This run uses the ASAP7 PDK with modified .lib files. The gates' delay, capacitance and power values were changed, so the results differ from those of the original ASAP7. The other PDK files (.lef, .gds, wire RC) are unchanged.

`src/rtl/pd_vote_if.sv`:
```
// rtl/pd_vote_if.sv - signal bundle between the phase-detector core and its loop environment
//
// Purpose: groups the run enable, sampled clock, counter/compare positions,
//          delay codes and the decision outputs of pd_vote.
// Ports (slave = pd_vote side):
//   enable           in   synchronous run enable
//   clk_out          in   DLL output, sampled raw at the strobe edge
//   M_counter, M     in   MW-bit loop counter and compare position
//   N_counter, N     in   NW-bit loop counter and compare position
//   Q, Q_next        in   QW-bit current and next delay code
//   COMP             out  last non-dead decision (1 = lead/UP)
//   UP, DN           out  one-cycle decision pulses
//   LOCK             out  lock flag
interface pd_vote_if #(
  parameter int MW = 2,
  parameter int NW = 4,
  parameter int QW = 10
);
  logic          enable;
  logic          clk_out;
  logic [MW-1:0] M_counter;
  logic [MW-1:0] M;
  logic [NW-1:0] N_counter;
  logic [NW-1:0] N;
  logic [QW-1:0] Q;
  logic [QW-1:0] Q_next;
  logic          COMP;
  logic          UP;
  logic          DN;
  logic          LOCK;

  modport master (
    output enable, clk_out, M_counter, M, N_counter, N, Q, Q_next,
    input  COMP, UP, DN, LOCK
  );

  modport slave (
    input  enable, clk_out, M_counter, M, N_counter, N, Q, Q_next,
    output COMP, UP, DN, LOCK
  );
endinterface

```
`src/rtl/pd_vote.sv`:
```
// rtl/pd_vote.sv - majority-vote phase detector with holdoff and dither-based lock detection
//
// Purpose: samples clk_out at a programmable (M, N) counter position while the
//          delay code is settled, votes over VOTE_LEN samples and emits filtered
//          UP/DN decisions; counts non-monotone windows to raise LOCK.
// Ports:
//   clk_ext   in   the only clock, rising edge
//   Reset_PD  in   asynchronous active-high reset
//   pd        slave modport of pd_vote_if (inputs: enable, clk_out, counters,
//             compare positions, Q/Q_next; outputs: COMP, UP, DN, LOCK)
module pd_vote #(
  parameter int VOTE_LEN = 8,
  parameter int TH_HI    = 6,
  parameter int TH_LO    = 2,
  parameter int HOLDOFF  = 1,
  parameter int LOCK_CNT = 4
) (
  input  logic      clk_ext,
  input  logic      Reset_PD,
  pd_vote_if.slave  pd
);

  localparam int SW = $clog2(VOTE_LEN + 1);
  localparam int HW = (HOLDOFF > 0) ? $clog2(HOLDOFF + 1) : 1;
  localparam int LW = (LOCK_CNT > 0) ? $clog2(LOCK_CNT + 1) : 1;

  localparam logic [SW-1:0] S_LAST  = SW'(VOTE_LEN - 1);
  localparam logic [SW-1:0] TH_HI_V = SW'(TH_HI);
  localparam logic [SW-1:0] TH_LO_V = SW'(TH_LO);
  localparam logic [HW-1:0] HO_LAST = HW'((HOLDOFF > 0) ? HOLDOFF - 1 : 0);
  localparam logic [LW-1:0] LK_MAX  = LW'(LOCK_CNT);

  typedef enum logic [1:0] {IDLE, HOLD, COLLECT} state_t;
  typedef enum logic [1:0] {DIR_NONE, DIR_UP, DIR_DN} dir_t;

  // After an UP/DN decision the loop needs time to settle, so skip to HOLD
  // unless no holdoff is configured.
  localparam state_t POST = (HOLDOFF > 0) ? HOLD : COLLECT;

  state_t        state;
  dir_t          last_dir;
  logic [SW-1:0] s_cnt;
  logic [SW-1:0] lead_cnt;
  logic [HW-1:0] ho_cnt;
  logic [LW-1:0] lk_cnt;
  logic          comp_q;
  logic          up_q;
  logic          dn_q;
  logic          lock_q;

  logic          stb;
  logic [SW-1:0] total;
  logic          dec_up;
  logic          dec_dn;
  logic [LW-1:0] lk_inc;
  logic [LW-1:0] lk_nxt;

  always_comb begin
    stb    = pd.enable & (pd.M_counter == pd.M) & (pd.N_counter == pd.N) &
             (pd.Q == pd.Q_next);
    // Includes the current sample so the window-completing strobe counts.
    total  = lead_cnt + SW'(pd.clk_out);
    dec_up = (total >= TH_HI_V);
    dec_dn = !dec_up && (total <= TH_LO_V);
    lk_inc = (lk_cnt == LK_MAX) ? lk_cnt : lk_cnt + LW'(1);
    // DEAD or a reversal means the loop is dithering around the lock point;
    // a repeated direction means it is still slewing.
    lk_nxt = lk_inc;
    if (dec_up) begin
      if (last_dir == DIR_NONE)    lk_nxt = lk_cnt;
      else if (last_dir == DIR_UP) lk_nxt = '0;
    end else if (dec_dn) begin
      if (last_dir == DIR_NONE)    lk_nxt = lk_cnt;
      else if (last_dir == DIR_DN) lk_nxt = '0;
    end
  end

  always_ff @(posedge clk_ext or posedge Reset_PD) begin
    if (Reset_PD) begin
      state    <= IDLE;
      last_dir <= DIR_NONE;
      s_cnt    <= '0;
      lead_cnt <= '0;
      ho_cnt   <= '0;
      lk_cnt   <= '0;
      comp_q   <= 1'b0;
      up_q     <= 1'b0;
      dn_q     <= 1'b0;
      lock_q   <= 1'b0;
    end else begin
      up_q <= 1'b0;
      dn_q <= 1'b0;
      if (!pd.enable) begin
        // COMP deliberately keeps the last decision across a disable.
        state    <= IDLE;
        s_cnt    <= '0;
        lead_cnt <= '0;
        ho_cnt   <= '0;
        lk_cnt   <= '0;
        last_dir <= DIR_NONE;
        lock_q   <= 1'b0;
      end else begin
        case (state)
          IDLE: begin
            state    <= (HOLDOFF > 0) ? HOLD : COLLECT;
            s_cnt    <= '0;
            lead_cnt <= '0;
            ho_cnt   <= '0;
          end
          HOLD: begin
            if (stb) begin
              if (ho_cnt == HO_LAST) begin
                ho_cnt <= '0;
                state  <= COLLECT;
              end else begin
                ho_cnt <= ho_cnt + HW'(1);
              end
            end
          end
          COLLECT: begin
            if (stb) begin
              if (s_cnt == S_LAST) begin
                s_cnt    <= '0;
                lead_cnt <= '0;
                lk_cnt   <= lk_nxt;
                lock_q   <= (lk_nxt == LK_MAX);
                if (dec_up) begin
                  comp_q   <= 1'b1;
                  up_q     <= 1'b1;
                  last_dir <= DIR_UP;
                  state    <= POST;
                end else if (dec_dn) begin
                  comp_q   <= 1'b0;
                  dn_q     <= 1'b1;
                  last_dir <= DIR_DN;
                  state    <= POST;
                end
              end else begin
                s_cnt    <= s_cnt + SW'(1);
                lead_cnt <= total;
              end
            end
          end
          default: state <= IDLE;
        endcase
      end
    end
  end

  assign pd.COMP = comp_q;
  assign pd.UP   = up_q;
  assign pd.DN   = dn_q;
  assign pd.LOCK = lock_q;

endmodule

```
`src/flat_wrapper.sv`:
```
// flat-port wrapper written by rule: the top's interface ports become plain ports
module pd_vote_flat 
#(
  parameter int VOTE_LEN = 8,
  parameter int TH_HI    = 6,
  parameter int TH_LO    = 2,
  parameter int HOLDOFF  = 1,
  parameter int LOCK_CNT = 4
)
  (clk_ext, Reset_PD, pd_enable, pd_clk_out, pd_M_counter, pd_M, pd_N_counter, pd_N, pd_Q, pd_Q_next, pd_COMP, pd_UP, pd_DN, pd_LOCK);
  pd_vote_if #(.MW(2), .NW(4), .QW(10)) pd_i ();
  input  logic clk_ext;
  input  logic Reset_PD;
  input wire logic [$bits(pd_i.enable)-1:0] pd_enable;
  input wire logic [$bits(pd_i.clk_out)-1:0] pd_clk_out;
  input wire logic [$bits(pd_i.M_counter)-1:0] pd_M_counter;
  input wire logic [$bits(pd_i.M)-1:0] pd_M;
  input wire logic [$bits(pd_i.N_counter)-1:0] pd_N_counter;
  input wire logic [$bits(pd_i.N)-1:0] pd_N;
  input wire logic [$bits(pd_i.Q)-1:0] pd_Q;
  input wire logic [$bits(pd_i.Q_next)-1:0] pd_Q_next;
  output wire logic [$bits(pd_i.COMP)-1:0] pd_COMP;
  output wire logic [$bits(pd_i.UP)-1:0] pd_UP;
  output wire logic [$bits(pd_i.DN)-1:0] pd_DN;
  output wire logic [$bits(pd_i.LOCK)-1:0] pd_LOCK;
  assign pd_i.enable = pd_enable;
  assign pd_i.clk_out = pd_clk_out;
  assign pd_i.M_counter = pd_M_counter;
  assign pd_i.M = pd_M;
  assign pd_i.N_counter = pd_N_counter;
  assign pd_i.N = pd_N;
  assign pd_i.Q = pd_Q;
  assign pd_i.Q_next = pd_Q_next;
  assign pd_COMP = pd_i.COMP;
  assign pd_UP = pd_i.UP;
  assign pd_DN = pd_i.DN;
  assign pd_LOCK = pd_i.LOCK;
  pd_vote #(.VOTE_LEN(VOTE_LEN), .TH_HI(TH_HI), .TH_LO(TH_LO), .HOLDOFF(HOLDOFF), .LOCK_CNT(LOCK_CNT)) u_core (.clk_ext(clk_ext), .Reset_PD(Reset_PD), .pd(pd_i));
endmodule
```
`config.mk`:
```
export PLATFORM = asap7
export DESIGN_NAME = pd_vote_flat
export DESIGN_NICKNAME = d
export VERILOG_FILES = /design/src/rtl/pd_vote_if.sv /design/src/rtl/pd_vote.sv /design/src/flat_wrapper.sv
export SDC_FILE = /design/constraint.sdc
export NUM_CORES = 1
export LEC_CHECK = 0
export BUFFER_PORTS_ARGS = -buffer_cell BUFx2_ASAP7_75t_R
export CORE_MARGIN = 1.5
export CORE_UTILIZATION = 49
export CORNER = TC
export CTS_BUF_LIST = BUFx2_ASAP7_75t_R BUFx4_ASAP7_75t_R BUFx8_ASAP7_75t_R
export CTS_CLUSTER_SIZE = 25
export DETAILED_ROUTE_END_ITERATION = 6
export PLACE_DENSITY = 0.79
export SYNTH_ARGS = -nofsm -noshare
export SYNTH_HDL_FRONTEND = slang
export SYNTH_SLANG_ARGS = --single-unit
export TC_NLDM_LIB_FILES = /design/modified/asap7sc7p5t_AO_RVT_TT_nldm_211120.lib /design/modified/asap7sc7p5t_INVBUF_RVT_TT_nldm_220122.lib /design/modified/asap7sc7p5t_OA_RVT_TT_nldm_211120.lib /design/modified/asap7sc7p5t_SIMPLE_RVT_TT_nldm_211120.lib /design/modified/asap7sc7p5t_SEQ_RVT_TT_nldm_220123.lib
```
`constraint.sdc`:
```
# times in ps, capacitances in fF
create_clock -name clk_ext -period 470 [get_ports clk_ext]
set_clock_uncertainty 15 [all_clocks]
set_input_delay 23.5 -clock clk_ext [delete_from_list [all_inputs] [get_ports clk_ext]]
set_output_delay 23.5 -clock clk_ext [all_outputs]
set_load 1 [all_outputs]
```
`asap7_excerpts/config.mk`:
```
# From asap7/config.mk (excerpt)
# A value set with ?= is a default, which the design's own settings replace.
export DONT_USE_CELLS          = *x1p*_ASAP7* *xp*_ASAP7*
export DONT_USE_CELLS          += SDF* ICG*
export IO_PLACER_H             ?= M4
export IO_PLACER_V             ?= M5
export MIN_ROUTING_LAYER       ?= M2
export MIN_CLK_ROUTING_LAYER   ?= M4
export MAX_ROUTING_LAYER       ?= M7
```
`asap7_excerpts/tech.lef`:
```
# From asap7/lef/asap7_tech_1x_201209.lef (excerpt)
LAYER M1
  TYPE ROUTING ;
  DIRECTION VERTICAL ;
  PITCH 0.036 ;
  WIDTH 0.018 ;
END M1
LAYER M2
  TYPE ROUTING ;
  DIRECTION HORIZONTAL ;
  WIDTH 0.018 ;
  PITCH 0.045 0.036 ;
END M2
LAYER M3
  TYPE ROUTING ;
  DIRECTION VERTICAL ;
  PITCH 0.036 ;
  WIDTH 0.018 ;
END M3
LAYER M4
  TYPE ROUTING ;
  DIRECTION HORIZONTAL ;
  PITCH 0.048 ;
  WIDTH 0.024 ;
END M4
LAYER M5
  TYPE ROUTING ;
  DIRECTION VERTICAL ;
  PITCH 0.048 ;
  WIDTH 0.024 ;
END M5
LAYER M6
  TYPE ROUTING ;
  DIRECTION HORIZONTAL ;
  PITCH 0.064 ;
  WIDTH 0.032 ;
END M6
LAYER M7
  TYPE ROUTING ;
  DIRECTION VERTICAL ;
  PITCH 0.064 ;
  WIDTH 0.032 ;
  TYPE ROUTING ;
  DIRECTION VERTICAL ;
END M7
# From asap7/lef/asap7sc7p5t_28_R_1x_220121a.lef (excerpt)
SITE asap7sc7p5t
  CLASS CORE ;
  SIZE 0.054 BY 0.270 ;
END asap7sc7p5t
```
`asap7_excerpts/setRC.tcl`:
```
# From asap7/setRC.tcl (excerpt)
# kohm/um and fF/um, for estimates until the routed wires are extracted.
set_layer_rc -layer M2 -resistance 4.62311E-02 -capacitance 1.84542E-01
set_layer_rc -layer M3 -resistance 3.63251E-02 -capacitance 1.53955E-01
set_layer_rc -layer M4 -resistance 2.03083E-02 -capacitance 1.89434E-01
set_layer_rc -layer M5 -resistance 1.93005E-02 -capacitance 1.71593E-01
set_layer_rc -layer M6 -resistance 1.18619E-02 -capacitance 1.76146E-01
set_layer_rc -layer M7 -resistance 1.25311E-02 -capacitance 1.47030E-01
set_wire_rc -signal -resistance 3.23151E-02 -capacitance 1.73323E-01
set_wire_rc -clock -resistance 5.13971E-02 -capacitance 1.44549E-01
```
`asap7_excerpts/modified/cells.lib`:
```
/* modified .lib (not the original values) */
/* Excerpt of the modified library that the flow read. It holds, for a selection of cell families,
   the type with the most instances after synthesis of run 1. It also covers part of the worst setup
   path after synthesis of run 1. Some of that path's arcs have their delay table, with only the
   index points near the path's slews and loads. Where several tables fit an arc's edges, the
   slowest sets its delay; tables that set no delay on this path are left out. Further tables are
   examples, with their first few index points only. Units and nominal conditions, the same in each
   file, are given once. Everything else is left out. */
/* /design/modified/asap7sc7p5t_AO_RVT_TT_nldm_211120.lib (modified) */
library (asap7sc7p5t_AO_RVT_TT_nldm_211120) {
  delay_model : table_lookup;
  capacitive_load_unit (1,ff);
  leakage_power_unit : "1pW";
  time_unit : "1ps";
  voltage_unit : "1V";
  input_threshold_pct_fall : 50;
  input_threshold_pct_rise : 50;
  nom_voltage : 0.7;
  output_threshold_pct_fall : 50;
  output_threshold_pct_rise : 50;
  slew_lower_threshold_pct_fall : 10;
  slew_lower_threshold_pct_rise : 10;
  slew_upper_threshold_pct_fall : 90;
  slew_upper_threshold_pct_rise : 90;
  lu_table_template (delay_template_7x7_x1) {
    variable_1 : input_net_transition;
    variable_2 : total_output_net_capacitance;
  }
  cell (AO21x1_ASAP7_75t_R) {
    area : 0.08748;
    leakage_power () {
      value : 197.773;
    }
    pin (Y) {
      direction : output;
      function : "(A1 * A2) + (B)";
    }
    pin (A1) {
      direction : input;
      capacitance : 0.483742;
    }
    pin (A2) {
      direction : input;
      capacitance : 0.495917;
    }
    pin (B) {
      direction : input;
      capacitance : 0.496541;
    }
  }
  cell (AO21x2_ASAP7_75t_R) {
    area : 0.10206;
    pin (Y) {
      direction : output;
      function : "(A1 * A2) + (B)";
      timing () {
        related_pin : "A2";
        timing_sense : positive_unate;
        timing_type : combinational;
        cell_rise (delay_template_7x7_x1) {
          index_1 ("10, 20");
          index_2 ("1.44, 2.88, 5.76");
          values ( \
            "21.1973, 24.7471, 30.9128", \
            "24.1286, 27.7317, 33.8784" \
          );
        }
      }
    }
    pin (A1) {
      direction : input;
      capacitance : 0.484015;
    }
    pin (A2) {
      direction : input;
      capacitance : 0.497466;
    }
    pin (B) {
      direction : input;
      capacitance : 0.498028;
    }
  }
}
/* /design/modified/asap7sc7p5t_INVBUF_RVT_TT_nldm_220122.lib (modified) */
library (asap7sc7p5t_INVBUF_RVT_TT_nldm_211120) {
  lu_table_template (delay_template_7x7_x1) {
    variable_1 : input_net_transition;
    variable_2 : total_output_net_capacitance;
  }
  power_lut_template (power_template_7x7_x1) {
    variable_1 : input_transition_time;
    variable_2 : total_output_net_capacitance;
  }
  cell (BUFx2_ASAP7_75t_R) {
    area : 0.0729;
    leakage_power () {
      value : 272.852;
    }
    pin (Y) {
      direction : output;
      function : "A";
      timing () {
        related_pin : "A";
        timing_sense : positive_unate;
        timing_type : combinational;
        cell_rise (delay_template_7x7_x1) {
          index_1 ("5, 10, 20");
          index_2 ("1.44, 2.88, 5.76");
          values ( \
            "24.8517, 29.7173, 38.4852", \
            "27.4604, 32.2238, 41.1523", \
            "32.2012, 36.9967, 45.7259" \
          );
        }
      }
    }
    pin (A) {
      direction : input;
      capacitance : 0.550307;
    }
  }
  cell (INVx1_ASAP7_75t_R) {
    area : 0.04374;
    leakage_power () {
      value : 81.3425;
    }
    pin (Y) {
      direction : output;
      function : "!A";
      timing () {
        related_pin : "A";
        timing_sense : negative_unate;
        timing_type : combinational;
        cell_fall (delay_template_7x7_x1) {
          index_1 ("10, 20, 40");
          index_2 ("0.72, 1.44, 2.88");
          values ( \
            "10.0269, 13.2075, 19.2878", \
            "13.1379, 17.3866, 23.9222", \
            "17.2497, 23.1694, 31.9582" \
          );
        }
      }
      internal_power () {
        related_pin : "A";
        rise_power (power_template_7x7_x1) {
          index_1 ("5, 10");
          index_2 ("0.72, 1.44");
          values ( \
            "0.162912, 0.167174", \
            "0.155758, 0.159779" \
          );
        }
      }
    }
    pin (A) {
      direction : input;
      capacitance : 0.613729;
    }
  }
}
/* /design/modified/asap7sc7p5t_OA_RVT_TT_nldm_211120.lib (modified) */
library (asap7sc7p5t_OA_RVT_TT_nldm_211120) {
  lu_table_template (delay_template_7x7_x1) {
    variable_1 : input_net_transition;
    variable_2 : total_output_net_capacitance;
  }
  cell (OA22x2_ASAP7_75t_R) {
    area : 0.1458;
    pin (Y) {
      direction : output;
      function : "(A1 * B1) + (A1 * B2) + (A2 * B1) + (A2 * B2)";
      timing () {
        related_pin : "A1";
        timing_sense : positive_unate;
        timing_type : combinational;
        when : "(!A2 * B1 * !B2)";
        cell_fall (delay_template_7x7_x1) {
          index_1 ("10, 20, 40");
          index_2 ("1.44, 2.88, 5.76");
          values ( \
            "35.7229, 40.7212, 48.8578", \
            "39.1646, 44.1536, 52.2939", \
            "45.5174, 50.5635, 58.8103" \
          );
        }
      }
    }
    pin (A1) {
      direction : input;
      capacitance : 0.487039;
    }
    pin (A2) {
      direction : input;
      capacitance : 0.521418;
    }
    pin (B1) {
      direction : input;
      capacitance : 0.445135;
    }
    pin (B2) {
      direction : input;
      capacitance : 0.493647;
    }
  }
  cell (OAI21x1_ASAP7_75t_R) {
    area : 0.11664;
    leakage_power () {
      value : 271.765;
    }
    pin (Y) {
      direction : output;
      function : "(!A1 * !A2) + (!B)";
    }
    pin (A1) {
      direction : input;
      capacitance : 0.990036;
    }
    pin (A2) {
      direction : input;
      capacitance : 0.847722;
    }
    pin (B) {
      direction : input;
      capacitance : 1.11311;
    }
  }
}
/* /design/modified/asap7sc7p5t_SIMPLE_RVT_TT_nldm_211120.lib (modified) */
library (asap7sc7p5t_SIMPLE_RVT_TT_nldm_211120) {
  lu_table_template (delay_template_7x7_x1) {
    variable_1 : input_net_transition;
    variable_2 : total_output_net_capacitance;
  }
  power_lut_template (power_template_7x7_x1) {
    variable_1 : input_transition_time;
    variable_2 : total_output_net_capacitance;
  }
  cell (AND3x1_ASAP7_75t_R) {
    area : 0.08748;
    leakage_power () {
      value : 218.649;
    }
    pin (Y) {
      direction : output;
      function : "(A * B * C)";
      timing () {
        related_pin : "C";
        timing_sense : positive_unate;
        timing_type : combinational;
        cell_rise (delay_template_7x7_x1) {
          index_1 ("10, 20, 40");
          index_2 ("0.72, 1.44, 2.88");
          values ( \
            "27.4414, 31.6702, 38.9712", \
            "29.4205, 33.6382, 40.9216", \
            "32.6996, 37.0208, 44.4136" \
          );
        }
      }
    }
    pin (A) {
      direction : input;
      capacitance : 0.62514;
    }
    pin (B) {
      direction : input;
      capacitance : 0.586196;
    }
    pin (C) {
      direction : input;
      capacitance : 0.585427;
    }
  }
  cell (NAND2x1_ASAP7_75t_R) {
    area : 0.08748;
    leakage_power () {
      value : 163.312;
    }
    pin (Y) {
      direction : output;
      function : "(!A) + (!B)";
    }
    pin (A) {
      direction : input;
      capacitance : 1.0991;
    }
    pin (B) {
      direction : input;
      capacitance : 1.09927;
    }
  }
  cell (NAND3x1_ASAP7_75t_R) {
    area : 0.16038;
    pin (Y) {
      direction : output;
      function : "(!A) + (!B) + (!C)";
      timing () {
        related_pin : "A";
        timing_sense : negative_unate;
        timing_type : combinational;
        cell_rise (delay_template_7x7_x1) {
          index_1 ("5, 10, 20");
          index_2 ("1.44, 2.88");
          values ( \
            "14.9779, 21.8836", \
            "16.8999, 23.8244", \
            "20.9284, 27.7515" \
          );
        }
      }
    }
    pin (A) {
      direction : input;
      capacitance : 1.43587;
    }
    pin (B) {
      direction : input;
      capacitance : 1.39897;
    }
    pin (C) {
      direction : input;
      capacitance : 1.34088;
    }
  }
  cell (NOR2x1_ASAP7_75t_R) {
    area : 0.08748;
    leakage_power () {
      value : 128.018;
    }
    pin (Y) {
      direction : output;
      function : "(!A * !B)";
      timing () {
        related_pin : "A";
        timing_sense : negative_unate;
        timing_type : combinational;
        cell_rise (delay_template_7x7_x1) {
          index_1 ("5, 10");
          index_2 ("0.72, 1.44");
          values ( \
            "7.69181, 10.017", \
            "8.93795, 11.2815" \
          );
        }
      }
    }
    pin (A) {
      direction : input;
      capacitance : 0.931265;
    }
    pin (B) {
      direction : input;
      capacitance : 0.945977;
    }
  }
  cell (OR2x2_ASAP7_75t_R) {
    area : 0.08748;
    leakage_power () {
      value : 165.205;
    }
    pin (Y) {
      direction : output;
      function : "(A) + (B)";
      timing () {
        related_pin : "A";
        timing_sense : positive_unate;
        timing_type : combinational;
        cell_rise (delay_template_7x7_x1) {
          index_1 ("5, 10");
          index_2 ("1.44, 2.88");
          values ( \
            "18.3163, 21.6561", \
            "20.0628, 23.4184" \
          );
        }
      }
    }
    pin (A) {
      direction : input;
      capacitance : 0.552322;
    }
    pin (B) {
      direction : input;
      capacitance : 0.567633;
    }
  }
  cell (TIEHIx1_ASAP7_75t_R) {
    area : 0.04374;
    leakage_power () {
      value : 0.964516;
    }
    pin (H) {
      direction : output;
      function : "1";
    }
  }
  cell (XNOR2x2_ASAP7_75t_R) {
    area : 0.16038;
    leakage_power () {
      value : 250.729;
    }
    pin (Y) {
      direction : output;
      function : "(A * B) + (!A * !B)";
      timing () {
        related_pin : "A";
        timing_sense : positive_unate;
        timing_type : combinational;
        when : "B";
        cell_rise (delay_template_7x7_x1) {
          index_1 ("5, 10");
          index_2 ("1.44, 2.88");
          values ( \
            "20.5566, 24.0258", \
            "21.6404, 25.1092" \
          );
        }
      }
      internal_power () {
        related_pin : "B";
        when : "!A";
        rise_power (power_template_7x7_x1) {
          index_1 ("5, 10");
          index_2 ("1.44, 2.88");
          values ( \
            "0.945104, 0.960231", \
            "0.937463, 0.951963" \
          );
        }
      }
    }
    pin (A) {
      direction : input;
      capacitance : 1.10883;
    }
    pin (B) {
      direction : input;
      capacitance : 1.072;
    }
  }
}
/* /design/modified/asap7sc7p5t_SEQ_RVT_TT_nldm_220123.lib (modified) */
library (asap7sc7p5t_SEQ_RVT_TT_nldm_220123) {
  lu_table_template (delay_template_7x7) {
    variable_1 : input_net_transition;
    variable_2 : total_output_net_capacitance;
  }
  power_lut_template (passive_power_template_7x1) {
    variable_1 : input_transition_time;
  }
  cell (DFFASRHQNx1_ASAP7_75t_R) {
    area : 0.37908;
    leakage_power () {
      value : 660.791;
    }
    pin (QN) {
      direction : output;
      function : "IQN";
      timing () {
        related_pin : "CLK";
        timing_sense : non_unate;
        timing_type : rising_edge;
        cell_rise (delay_template_7x7) {
          index_1 ("5, 10, 20");
          index_2 ("2.88, 5.76, 11.52");
          values ( \
            "62.4015, 75.9444, 99.2515", \
            "64.0612, 77.6049, 100.912", \
            "67.2901, 80.8291, 104.156" \
          );
        }
      }
    }
    pin (CLK) {
      direction : input;
      capacitance : 0.462899;
      internal_power () {
        when : "(!D * !RESETN * !SETN * !QN)";
        rise_power (passive_power_template_7x1) {
          index_1 ("5, 10, 20");
          values ( \
            "0.38717, 0.382957, 0.375881" \
          );
        }
      }
    }
    pin (D) {
      direction : input;
      capacitance : 0.561679;
    }
    pin (RESETN) {
      direction : input;
      capacitance : 0.73979;
    }
    pin (SETN) {
      direction : input;
      capacitance : 1.07945;
    }
    ff (IQN,IQNN) {
      clear : "!SETN";
      clocked_on : "CLK";
      next_state : "!D";
      preset : "!RESETN";
    }
  }
}
```
(results with the modified .lib)
## The excerpt's cells in the synthesized netlist of run 1

Instances and area:

| library cell | count | area (µm²) |
|---|---|---|
| INVx1 | 27 | 1.181 |
| DFFASRHQNx1 | 19 | 7.203 |
| AND3x1 | 11 | 0.962 |
| AO21x1 | 10 | 0.875 |
| XNOR2x2 | 9 | 1.443 |
| NAND2x1 | 8 | 0.700 |
| OAI21x1 | 7 | 0.816 |
| NOR2x1 | 7 | 0.612 |
| OR2x2 | 6 | 0.525 |
| BUFx2 | 5 | 0.364 |
| NAND3x1 | 2 | 0.321 |
| OA22x2 | 1 | 0.146 |
| AO21x2 | 1 | 0.102 |
| TIEHIx1 | 1 | 0.044 |
| other types (18) | 65 | 7.727 |
| all cells | 179 | 23.022 |

## Cell delays on the worst setup path before layout of run 1

OpenSTA, ideal clock, no wires.

| start of the path | value |
|---|---|
| path type | flip-flop to flip-flop |
| launch clock arrival | 0.0 ps |

Arc by arc:

| library cell | timing arc | transitions | input slew (ps) | output load (fF) | cell delay (ps) |
|---|---|---|---|---|---|
| DFFASRHQNx1 | CLK->QN | rise->rise | 0.0 | 2.97 | 61.2 |
| INVx1 | A->Y | rise->fall | 38.4 | 2.41 | 28.5 |
| OA21x2 | A1->Y | fall->fall | 32.1 | 3.28 | 47.6 |
| OA22x2 | A1->Y | fall->fall | 24.4 | 2.21 | 43.2 |
| OA222x2 | C2->Y | fall->fall | 20.3 | 1.44 | 49.0 |
| NAND3x1 | A->Y | fall->rise | 18.7 | 1.46 | 20.5 |
| AND3x1 | C->Y | rise->rise | 31.4 | 0.50 | 30.0 |
| AO21x2 | A2->Y | rise->rise | 12.7 | 0.56 | 19.8 |

| at the end point | value |
|---|---|
| arrival | 299.7 ps |
| required time | 437.0 ps |
| slack | 137.3 ps |

(results with the modified .lib)
==> results of run 1 <==
cell usage after synthesis (4+ instances only):
cell type    count  area [um^2]
AND4x1           9        0.919
NOR2x1           7        0.612
AOI21x1          4        0.467
DFFASRHQNx1     19         7.20
BUFx2            5        0.365
XNOR2x2          9         1.44
OR3x1            6        0.525
AND3x1          11        0.962
NAND2x1          8        0.700
OA21x2           6        0.612
OR2x2            6        0.525
AO21x1          10        0.875
AND2x2           9        0.787
XNOR2x1          4        0.700
OAI22x1          4        0.583
OAI21x1          7        0.816
INVx1           27         1.18
metrics by stage:
step	hold WS [ps]	instances	instance area (um^2)
after global routing	6.91	285	27.9
final	8.36	285	27.9
after global placement	42.6	278	27.4
after detailed placement	44.0	278	27.4
after CTS	7.24	285	27.9
after floorplan	34.0	197	23.8
registers in the layout, summed over array words and instances (netlist names):
| register | flops |
|---|---|
| u_core.last_dir | 2 |
| u_core.pd.COMP | 1 |
| u_core.state | 2 |
| u_core.lk_cnt | 3 |
| u_core.lead_cnt | 4 |
| u_core.pd.LOCK | 1 |
| u_core.pd.UP | 1 |
| u_core.s_cnt | 4 |
| u_core.pd.DN | 1 |
routing by layer:
metal | track usage | wire length, um
M7 | 0 | 0
M6 | 0 | 0
M5 | 0.0197 | 20
M4 | 0.0327 | 55
M3 | 0.104 | 202
M2 | 0.117 | 159
layout by cell type (no fill, tap or decap):
| cell | instances |
|---|---|
| BUFx2 | 46 |
| INVx1 | 27 |
| DFFASRHQNx1 | 19 |
| TIEHIx1 | 19 |
| AND3x1 | 11 |
| AO21x1 | 10 |
| XNOR2x2 | 9 |
| AND2x2 | 9 |
| AND4x1 | 9 |
| NAND2x1 | 8 |
| NOR2x1 | 7 |
| OAI21x1 | 7 |
| OA21x2 | 6 |
| OR2x2 | 6 |
| OR3x1 | 6 |
| OAI22x1 | 4 |
| XNOR2x1 | 4 |
| AOI21x1 | 4 |
| INVx2 | 3 |
| AOI22x1 | 3 |
| OA211x2 | 3 |
| AO32x1 | 3 |
| OR4x1 | 2 |
| OA222x2 | 2 |
| AND5x1 | 2 |
| AND3x4 | 2 |
| NAND3x1 | 2 |
| NOR3x1 | 1 |
| OA22x2 | 1 |
| AOI221x1 | 1 |
| AO21x2 | 1 |
layout make-up:
cell class,instances,area share
well taps,48,0.0501
repair buffers,42,0.110
tie cells,19,0.0297
flip-flops and latches,19,0.258
multi-input cells,123,0.494
clock buffers,4,0.0104
inverters,30,0.0485
final timing paths:
| path | start | to |
|---|---|---|
| setup reg to reg | u_core.lead_cnt[2]$_DFFE_PP0P_ | u_core.pd.LOCK$_DFFE_PP0P_ |
| max in group asynchronous | Reset_PD | u_core.lk_cnt[2]$_DFFE_PP0P_ |
| hold reg to reg | u_core.s_cnt[3]$_DFFE_PP0P_ | u_core.s_cnt[3]$_DFFE_PP0P_ |
| hold / removal | pd_enable | u_core.last_dir[1]$_DFFE_PP0P_ |
| setup / recovery | u_core.lead_cnt[2]$_DFFE_PP0P_ | u_core.pd.LOCK$_DFFE_PP0P_ |
| min in group asynchronous | Reset_PD | u_core.state[1]$_DFFE_PP0P_ |
cell families (layout without fill, tap and decap cells):
logic type | Yosys count | count (layout) | share of synthesized area
compound gates | 45 | 45 | 0.230
xor+xnor | 13 | 13 | 0.0931
simple gates | 65 | 65 | 0.276
buf+inv | 36 | 76 | 0.0861
other cells | 1 | 19 | 0.00190
flops | 19 | 19 | 0.313
worst max-delay path, cell delays in order, from the launching register on:
cell and delay, ps:
DFFASRHQNx1 83, INVx1 44, AND5x1 49, OR3x1 36, OA222x2 48, NAND3x1 21, AND3x1 30, AO21x2 20
power by group through the flow:
stage / clock network (mW) / registers [mW] / logic, mW
2_1_floorplan: 0 / 0.0430 / 0.0160
3_5_place_dp: 0 / 0.0431 / 0.0238
5_1_grt: 0.0274 / 0.0415 / 0.0252
4_1_cts: 0.0260 / 0.0414 / 0.0243
3_3_place_gp: 0 / 0.0431 / 0.0237
6_report: 0.0255 / 0.0414 / 0.0243
==> metrics.md, run 1 <==
| Metric | Value |
|---|---|
| Status | finished clean |
| Syn Std Cell Area | 23.0 um^2 |
| Final setup viols | 0 |
| Post-synth top flop | DFFASRHQNx1 |
| Vias per cell | 6.27 |
| Vias | 1786 |
| F_max | 2750 MHz |
| Critical path arrival | 402 ps |
| Share of synthesized registers carrying an async set or reset | 1.00 |
| Sequential power share | 0.454 |
| Vias in the first global route | 1653 |
| Cell-internal power | 0.0670 mW |
| Total power | 0.0913 mW |
| Post-route minimum period | 364 ps |
| Clock Sinks | 19 |
| Hold Path Depth | 3 |
| Hold-fix buffers, CTS | 3 |
| Share of cells above drive strength 1 | 0.371 |
| Reg area | 7.20 um^2 |
| Largest net degree at the start of global routing | 20 |
| Fillers | 250 |
| Final core area utilization | 0.634 |
| Max Slew Vio Count | 0 |
| Reg2reg setup slack | 106 ps |
| Final GP Congestion | 0.510 |
| Period Utilization, post-route | 0.774 |
| NumNets Final | 274 |
| Critical path type | reg2reg |
| Logic pwr share | 0.267 |
| Worst-path clk slew | 50 ps |
| R2R cell count | 7 |
| DRC violations left | 0 |
| ANT nets after route | 0 |
| Multi-input combinational cell area | 13.8 um^2 |
| Gates resized, CTS repair | 0 |
| CTS root buffer | BUFx2 |
| CTS tree | done |
| Area Growth Syn to Fin | 21.3% |
| Max-slew headroom | 0.316 |
| Syn_area_per_cell | 0.129 um^2 |
| Total iterations of the first detailed-routing run | 2 |
| Crit path max fanout | 5 |
| Worst Setup Start Kind | flip-flop |
| Slew @ Worst Pin | 219 ps |
| Ys Warns | 1 |
| Final setup margin | 106 ps |
| Post-route setup TNS | 0 ps |
| # rows | 24 |
| Overflow after GRT | 0 |
| Initial Util | 0.522 |
| Final wirelength | 437 um |
| DRT iter0 DRCs | 50 |
| All-layer global routing usage | 0.0556 |
| Hold Crit Class | in2reg |
| Dpl hpwl | 360 um |
| Clock latency on the worst-skew pair | 70 ps |
| Die Span X | 9.85 um |
| Critical Path RT | 508 ps |
| Seq cells post-synth | 19 |
| Die span in y | 9.85 um |
| Lkg Pwr | 39.9 nW |
| Sequential-to-total area share from yosys stat | 0.313 |
| Die Footprint | 97.1 um^2 |
| H-tree depth | 1 |
| Netlist cell types | 32 |
| RSZ-0062 raised after global routing | no |
| Number of diodes | 0 |
| First-pass GRT wire length | 727 um |
| Port bufs | 39 |
| Core area | 44.1 um^2 |
| I/O pin count | 40 |
| Gate Count Post-Synth | 179 |
| Power per cell area | 3270 nW/um^2 |
| Sw Ratio | 0.266 |
| Cts bufs inserted | 3 |
| Post-CTS Repair Setup Buffers | 0 |
| Clock buffer depth | 2 |
| Crit end category | flip-flop |
| Final Hold Vio Count | 0 |
| Maximum vdd drop | 0.000944 V |
| DR WL/cell | 1.53 um |
| Clock share of power | 0.279 |
| Post-Place Setup Slack | 115 ps |
| P_sw | 0.0243 mW |
| MaxCap Viol Count | 0 |
No activity file was read; power rests on OpenSTA's default activity.
==> inputs of run 2 (changes only) <==
--- a/config.mk
+++ b/config.mk
@@ -12,7 +12,7 @@
 export CTS_BUF_LIST = BUFx2_ASAP7_75t_R BUFx4_ASAP7_75t_R BUFx8_ASAP7_75t_R
 export CTS_CLUSTER_SIZE = 25
 export DETAILED_ROUTE_END_ITERATION = 6
-export PLACE_DENSITY = 0.79
+export PLACE_DENSITY = 0.82
 export SYNTH_ARGS = -nofsm -noshare
 export SYNTH_HDL_FRONTEND = slang
 export SYNTH_SLANG_ARGS = --single-unit
==> constraint.sdc (replaced) <==
# times in ps, capacitances in fF
create_clock -name clk_ext -period 310 [get_ports clk_ext]
set_clock_uncertainty 15 [all_clocks]
set_input_delay 15.5 -clock clk_ext [delete_from_list [all_inputs] [get_ports clk_ext]]
set_output_delay 15.5 -clock clk_ext [all_outputs]
set_load 1 [all_outputs]
(results with the modified .lib)
==> run 2 against run 1 <==
The run now ends with setup timing unresolved. Sequential share of layout area decreased by 2.5 points. First-iteration DRC count decreased by 68%. Design area increased by 11%. Utilization increased by 6.9 points. Sequential power increased by 50%. Critical endpoint unchanged. Largest power group unchanged.
==> metrics.md, run 2 (synthesis results as in run 1) <==
| Metric | Value |
|---|---|
| DRT iter0 DRCs | 16 (-68%) |
| H-tree depth | 1 (unchanged) |
| Final setup viols | 4 (+4) |
| Die span in y | 9.85 um (unchanged) |
| Cts bufs inserted | 3 (unchanged) |
| Number of diodes | 0 (unchanged) |
| Max-slew headroom | 0.335 (+0.0189) |
| Vias | 1886 (+5.6%) |
| Clock latency on the worst-skew pair | 69 ps (about the same) |
| Area Growth Syn to Fin | 34.6% |
| Vias per cell | 5.93 (-5.4%) |
| F_max | 2960 MHz (+7.7%) |
| Clock buffer depth | 2 (unchanged) |
| Period Utilization, post-route | 1.09 (+0.316) |
| Total iterations of the first detailed-routing run | 4 (+2) |
| Final setup margin | -27.8 ps (-134 ps) |
| ANT nets after route | 0 (unchanged) |
| DR WL/cell | 1.47 um (-4.2%) |
| CTS tree | done |
| Finished Cell Area | 31.0 um^2 (+11%) |
| Total power | 0.140 mW (+53%) |
| I/O pin count | 40 (unchanged) |
| RR Startpoint | u_core.lead_cnt[3]$_DFFE_PP0P_ |
| Lkg Pwr | 52.6 nW (+32%) |
| Commonest cells after routing, fill and taps aside | 44 x BUFx2, 33 x BUFx3, 25 x INVx1 |
| Max Slew Vio Count | 0 (unchanged) |
| Initial Util | 0.522 (unchanged) |
| Final Hold Vio Count | 0 (unchanged) |
| Final core area utilization | 0.703 (+0.0694) |
| Core area | 44.1 um^2 (unchanged) |
| NumNets Final | 307 (+12%) |
| RSZ-0062 raised after global routing | yes |
| Worst hold margin | 8.91 ps (+0.547 ps) |
| Crit path max fanout | 5 (unchanged) |
| Overflow after GRT | 0 (unchanged) |
| Status | complete, but fails checks |
| Hold wc startpoint | pd_clk_out |
| Critical path type | reg2reg |
| Final wirelength | 467 um (+6.9%) |
| All-layer global routing usage | 0.0612 (+0.00554) |
| Largest net degree at the start of global routing | 20 (unchanged) |
| DRC violations left | 0 (unchanged) |
| Clock Sinks | 19 (unchanged) |
| Top Registers | u_core.lead_cnt (4), u_core.s_cnt (4), u_core.lk_cnt (3) |
| Die Span X | 9.85 um (unchanged) |
| Vias in the first global route | 1837 (+11%) |
| Worst Setup Start Kind | flip-flop |
| Worst-path clk slew | 46 ps (-4 ps) |
| Post-route setup TNS | -61.2 ps (-61.2 ps) |
| # rows | 24 (unchanged) |
| Dpl cell area | 30.3 um^2 (+10%) |
| Power per cell area | 4520 nW/um^2 (+38%) |
| Commonest non-fill, non-tap cell in the layout | BUFx2 |
| Post-route minimum period | 338 ps (-25.9 ps) |
| Port bufs | 39 (unchanged) |
| Critical path arrival | 379 ps (-23 ps) |
| Maximum vdd drop | 0.00163 V (+73%) |
| CTS root buffer | BUFx2 |
| Fillers | 224 (-10%) |
| Critical Path RT | 351 ps (-157 ps) |
| Die Footprint | 97.1 um^2 (unchanged) |
| Failing checks | setup timing |
| Crit end category | flip-flop |
| MaxCap Viol Count | 0 (unchanged) |
| Final GP Congestion | 0.541 (+6.2%) |
| Worst setup startpoint | u_core.lead_cnt[3]$_DFFE_PP0P_ |
| First-pass GRT wire length | 807 um (+11%) |
| Hold Crit Class | in2reg |
| Slew @ Worst Pin | 213 ps (-6.06 ps) |
| Share of cells above drive strength 1 | 0.467 (+0.0954) |
| Dpl hpwl | 405 um (+12%) |
-- run 2: cell types whose count changed in the layout (fill, tap and decap cells not counted) --
cell / delta
BUFx3: +33
INVx2: +3
BUFx2: -2
INVx1: -2
AND3x1: -1
AND3x2: +1
AND4x1: -1
AND4x2: +1
BUFx6f: +1
NAND2x1: -1
NAND2x2: +1
-- run 2: repair_timing --
action	4_1_cts	5_1_grt
resized for setup	1	1
endpoints found under the hold margin	21	0
hold buffers	2	0
setup buffers	2	0
pin swaps	2	1
setup endpoints to repair	4	7
-- run 2: where the power goes --
part	internal, mW	switching, mW	leakage [nW]	total, mW
combinational	0.0272	0.0146	45.8	0.0419
sequential	0.0614	0.000679	6.37	0.0621
clock	0.0136	0.0225	0.491	0.0361
total	0.102	0.0378	52.6	0.140
-- run 2: layer usage --
metal  vias to the layer above  global-route usage  wire, um
M7                           -                   0         0
M6                           0                   0         0
M5                           0              0.0137        16
M4                          17              0.0356        65
M3                         108               0.119       219
M2                         985               0.130       164
M1                         776                   -         -
-- run 2: layout make-up --
type	count	area, um^2	share of cell area
clock buffer	3	0.219	0.00706
clock inverter	1	0.0583	0.00188
inverter	30	1.39	0.0447
multi-input combinational	123	13.9	0.448
sequential	19	7.20	0.232
tap	48	1.40	0.0452
tie	19	0.831	0.0268
timing repair buffer	75	6.02	0.194
-- run 2: through the flow --
stage / worst slack (ps) / cells
after global placement: -14.2 / 310
after CTS: -23.7 / 318
final: -27.8 / 318
after detailed placement: -18.8 / 310
after floorplan: -14.8 / 197
after global routing: -34.4 / 318
-- run 2: path summary, 6_finish.rpt --
check                      depth (start not counted)  slack (ps)                              to
min in group asynchronous                          3          14      u_core.pd.COMP$_DFFE_PP0P_
max                                                7         -28      u_core.pd.LOCK$_DFFE_PP0P_
min                                                4           9  u_core.lead_cnt[0]$_DFFE_PP0P_
max reg2reg                                        7         -28      u_core.pd.LOCK$_DFFE_PP0P_
max in group asynchronous                          3         227     u_core.s_cnt[0]$_DFFE_PP0P_
min reg2reg                                        1          42     u_core.s_cnt[3]$_DFFE_PP0P_
-- run 2: critical path, stage by stage (launching register included) --
cell and delay [ps]:
DFFASRHQNx1 78, INVx1 34, AND5x1 40, OR3x1 37, OA222x2 47, NAND3x1 22, AND3x1 32, AO21x2 21
==> inputs of run 3 (changes only) <==
--- a/config.mk
+++ b/config.mk
@@ -5,14 +5,14 @@
 export SDC_FILE = /design/constraint.sdc
 export NUM_CORES = 1
 export LEC_CHECK = 0
-export BUFFER_PORTS_ARGS = -buffer_cell BUFx2_ASAP7_75t_R
 export CORE_MARGIN = 1.5
-export CORE_UTILIZATION = 49
+export CORE_UTILIZATION = 58
 export CORNER = TC
 export CTS_BUF_LIST = BUFx2_ASAP7_75t_R BUFx4_ASAP7_75t_R BUFx8_ASAP7_75t_R
 export CTS_CLUSTER_SIZE = 25
 export DETAILED_ROUTE_END_ITERATION = 6
-export PLACE_DENSITY = 0.82
+export DONT_BUFFER_PORTS = 1
+export PLACE_DENSITY = 0.84
 export SYNTH_ARGS = -nofsm -noshare
 export SYNTH_HDL_FRONTEND = slang
 export SYNTH_SLANG_ARGS = --single-unit
(results with the modified .lib)
==> run 3 against run 2 <==
The flow still finishes with violations (setup timing). Setup slack better by 0.42 ps. Utilization increased by 4.7 points. Sequential share of layout area rose by 2.6 points.
==> metrics.md, run 3 (synthesis results as in run 1) <==
| Metric | Value |
|---|---|
| Dpl hpwl | 380 um (-6.1%) |
| Die span in y | 9.30 um (-5.6%) |
| MaxCap Viol Count | 0 (unchanged) |
| Sequential power share | 0.473 (+0.030) |
| CP bufs+invs | 1 (unchanged) |
| Logic pwr share | 0.232 (-0.067) |
| Max-slew headroom | 0.620 (+0.285) |
| Total power | 0.132 mW (-6.1%) |
| Period Utilization, post-route | 1.09 (-0.00134) |
| Max Slew Vio Count | 0 (unchanged) |
| Final wirelength | 477 um (+2.1%) |
| Vias in the first global route | 1722 (-6.3%) |
| Clock Sinks | 19 (unchanged) |
| Worst Setup Start Kind | flip-flop |
| Commonest non-fill, non-tap cell in the layout | INVx1 |
| Worst setup endpoint | u_core.pd.LOCK$_DFFE_PP0P_ |
| Hold Crit Class | in2reg |
| Post-route minimum period | 337 ps (-0.416 ps) |
| Vias | 1821 (-3.4%) |
| Commonest cells after routing, fill and taps aside | 25 x INVx1, 23 x BUFx3, 19 x DFFASRHQNx1, 19 x TIEHIx1, 18 x BUFx2 |
| R2R cell count | 7 (unchanged) |
| Critical path arrival | 378 ps (about the same) |
| Slew @ Worst Pin | 122 ps (-91.1 ps) |
| Fillers | 161 (-28%) |
| Final core area utilization | 0.750 (+0.0470) |
| DRT iter0 DRCs | 44 (+28) |
| Cell-internal power | 0.0974 mW (-4.7%) |
| H-tree depth | 1 (unchanged) |
| F_max | 2960 MHz (+0.12%) |
| P_sw | 0.0341 mW (-9.9%) |
| Number of diodes | 0 (unchanged) |
| Worst-path clk slew | 48 ps (about the same) |
| Highest-delay cell along the critical path | DFFASRHQNx1 |
| Maximum vdd drop | 0.00161 V (-1.4%) |
| Power per cell area | 4710 nW/um^2 (+4.3%) |
| Lkg Pwr | 45.7 nW (-13%) |
| Final GP Congestion | 0.562 (+3.9%) |
| Die Footprint | 86.5 um^2 (-11%) |
| Final Hold Vio Count | 0 (unchanged) |
| Top Registers | u_core.lead_cnt (4), u_core.s_cnt (4), u_core.lk_cnt (3) |
| Status | complete, but fails checks |
| Critical path type | reg2reg |
| CTS root buffer | BUFx2 |
| Reg2reg end | u_core.pd.LOCK$_DFFE_PP0P_ |
| NumNets Final | 269 (-12%) |
| All-layer global routing usage | 0.0670 (+0.00582) |
| Dpl cells | 257 (-17%) |
| WL M4 | 83 um (+28%) |
| I/O pin count | 40 (unchanged) |
| WP depth | 7 (unchanged) |
| Final setup viols | 5 (+1) |
| Final setup margin | -27.4 ps (+0.416 ps) |
| # rows | 22 (-8.3%) |
| Share of cells above drive strength 1 | 0.379 (-0.0874) |
| Detail Route M3 WL | 223 um (+1.8%) |
| RSZ-0062 raised after global routing | yes |
| Worst setup startpoint | u_core.lead_cnt[0]$_DFFE_PP0P_ |
| Area Growth Syn to Fin | 21.2% |
| RR Startpoint | u_core.lead_cnt[0]$_DFFE_PP0P_ |
| Fin cells | 276 (-13%) |
| Port bufs | 0 (-100%) |
| Sw Ratio | 0.259 (-0.0108) |
| Crit path max fanout | 4 (-1) |
| Cell breakdown of the critical path | INVx2 -> OA21x2 -> OA22x2 -> OA222x2 -> NAND3x1 -> AND3x1 -> AO21x2 |
| Reg2reg setup slack | -27 ps (about the same) |
| Die Span X | 9.30 um (-5.6%) |
| Clock share of power | 0.295 (+0.037) |
| DR WL/cell | 1.73 um (+18%) |
| Crit end category | flip-flop |
| Total iterations of the first detailed-routing run | 3 (-1) |
| Clock latency on the worst-skew pair | 69 ps (about the same) |
| Failing checks | setup timing |
| Vias per cell | 6.60 (+11%) |
| CTS tree | done |
| Critical Path RT | 351 ps (about the same) |
| M2 WL | 149 um (-9.1%) |
| Largest net degree at the start of global routing | 20 (unchanged) |
| Cts bufs inserted | 3 (unchanged) |
| Crit path max-delay family | compound AO/OA/AOI/OAI gates |
| Core area | 37.2 um^2 (-16%) |
| ANT nets after route | 0 (unchanged) |
| Initial Util | 0.619 (+0.0966) |
| First-pass GRT wire length | 778 um (-3.6%) |
| Max incr delay on CP | 76 ps (-2 ps) |
| DRC violations left | 0 (unchanged) |
| Overflow after GRT | 0 (unchanged) |
| Clock buffer depth | 2 (unchanged) |
==> run 3: power by group through the flow <==
| stage | Sequential [mW] | Combinational, mW | Clock, mW |
|---|---|---|---|
| floorplan | 0.0652 | 0.0243 | 0 |
| global placement | 0.0646 | 0.0267 | 0 |
| detailed placement | 0.0646 | 0.0271 | 0 |
| CTS | 0.0622 | 0.0299 | 0.0387 |
| global route | 0.0622 | 0.0317 | 0.0409 |
| finish | 0.0621 | 0.0306 | 0.0388 |
==> run 3: worst reg2reg max path: stages (launching register included) <==
cell         delay [ps]
DFFASRHQNx1          76
INVx2                19
OA21x2               45
OA22x2               46
OA222x2              50
NAND3x1              22
AND3x1               31
AO21x2               20
==> run 3: repair_timing <==
item                                    in CTS  in global routing
setup buffers                                0                  1
endpoints found under the hold margin       36                  1
hold buffers                                13                  1
pin swaps                                    1                  1
gates resized for setup                      0                  1
endpoints found under the setup margin       4                  8
==> run 3: layout make-up <==
class,count,area (um^2),area share
clock buffer,4,0.292,0.0104
inverter,30,1.39,0.0496
multi-input combinational,123,13.9,0.497
sequential,19,7.20,0.258
tap,44,1.28,0.0460
tie,19,0.831,0.0298
timing repair buffer,37,3.03,0.109
==> run 3: routing by layer <==
metal / part of all wire / global-route usage
M3: 0.47 / 0.124
M4: 0.17 / 0.0349
M6: 0 / 0
M5: 0.042 / 0.0222
M7: 0 / 0
M2: 0.31 / 0.147
==> run 3: per-stage QoR <==
stage | setup WS [ps] | hold WS, ps | area (um^2) | setup TNS [ps]
finish | -27.4 | 3.43 | 27.9 | -70.8
global placement | -11.1 | 5.24 | 26.4 | -14.2
global route | -33.9 | 2.15 | 27.9 | -113
detailed placement | -17.1 | 5.29 | 26.4 | -27.1
floorplan | -14.8 | 26.0 | 23.9 | -15.7
CTS | -23.9 | -27.9 | 27.7 | -55.6
==> run 3: how the worst min path moves through the flow <==
stage                                           endpoint  cells past startpoint        from
after detailed placement     u_core.state[0]$_DFFE_PP0P_                      1   pd_enable
after global placement    u_core.last_dir[1]$_DFFE_PP0P_                      1   pd_enable
after global routing      u_core.lead_cnt[0]$_DFFE_PP0P_                      4  pd_clk_out
after CTS                 u_core.lead_cnt[0]$_DFFE_PP0P_                      3  pd_clk_out
final                     u_core.lead_cnt[0]$_DFFE_PP0P_                      4  pd_clk_out
after floorplan           u_core.lead_cnt[0]$_DFFE_PP0P_                      2  pd_clk_out
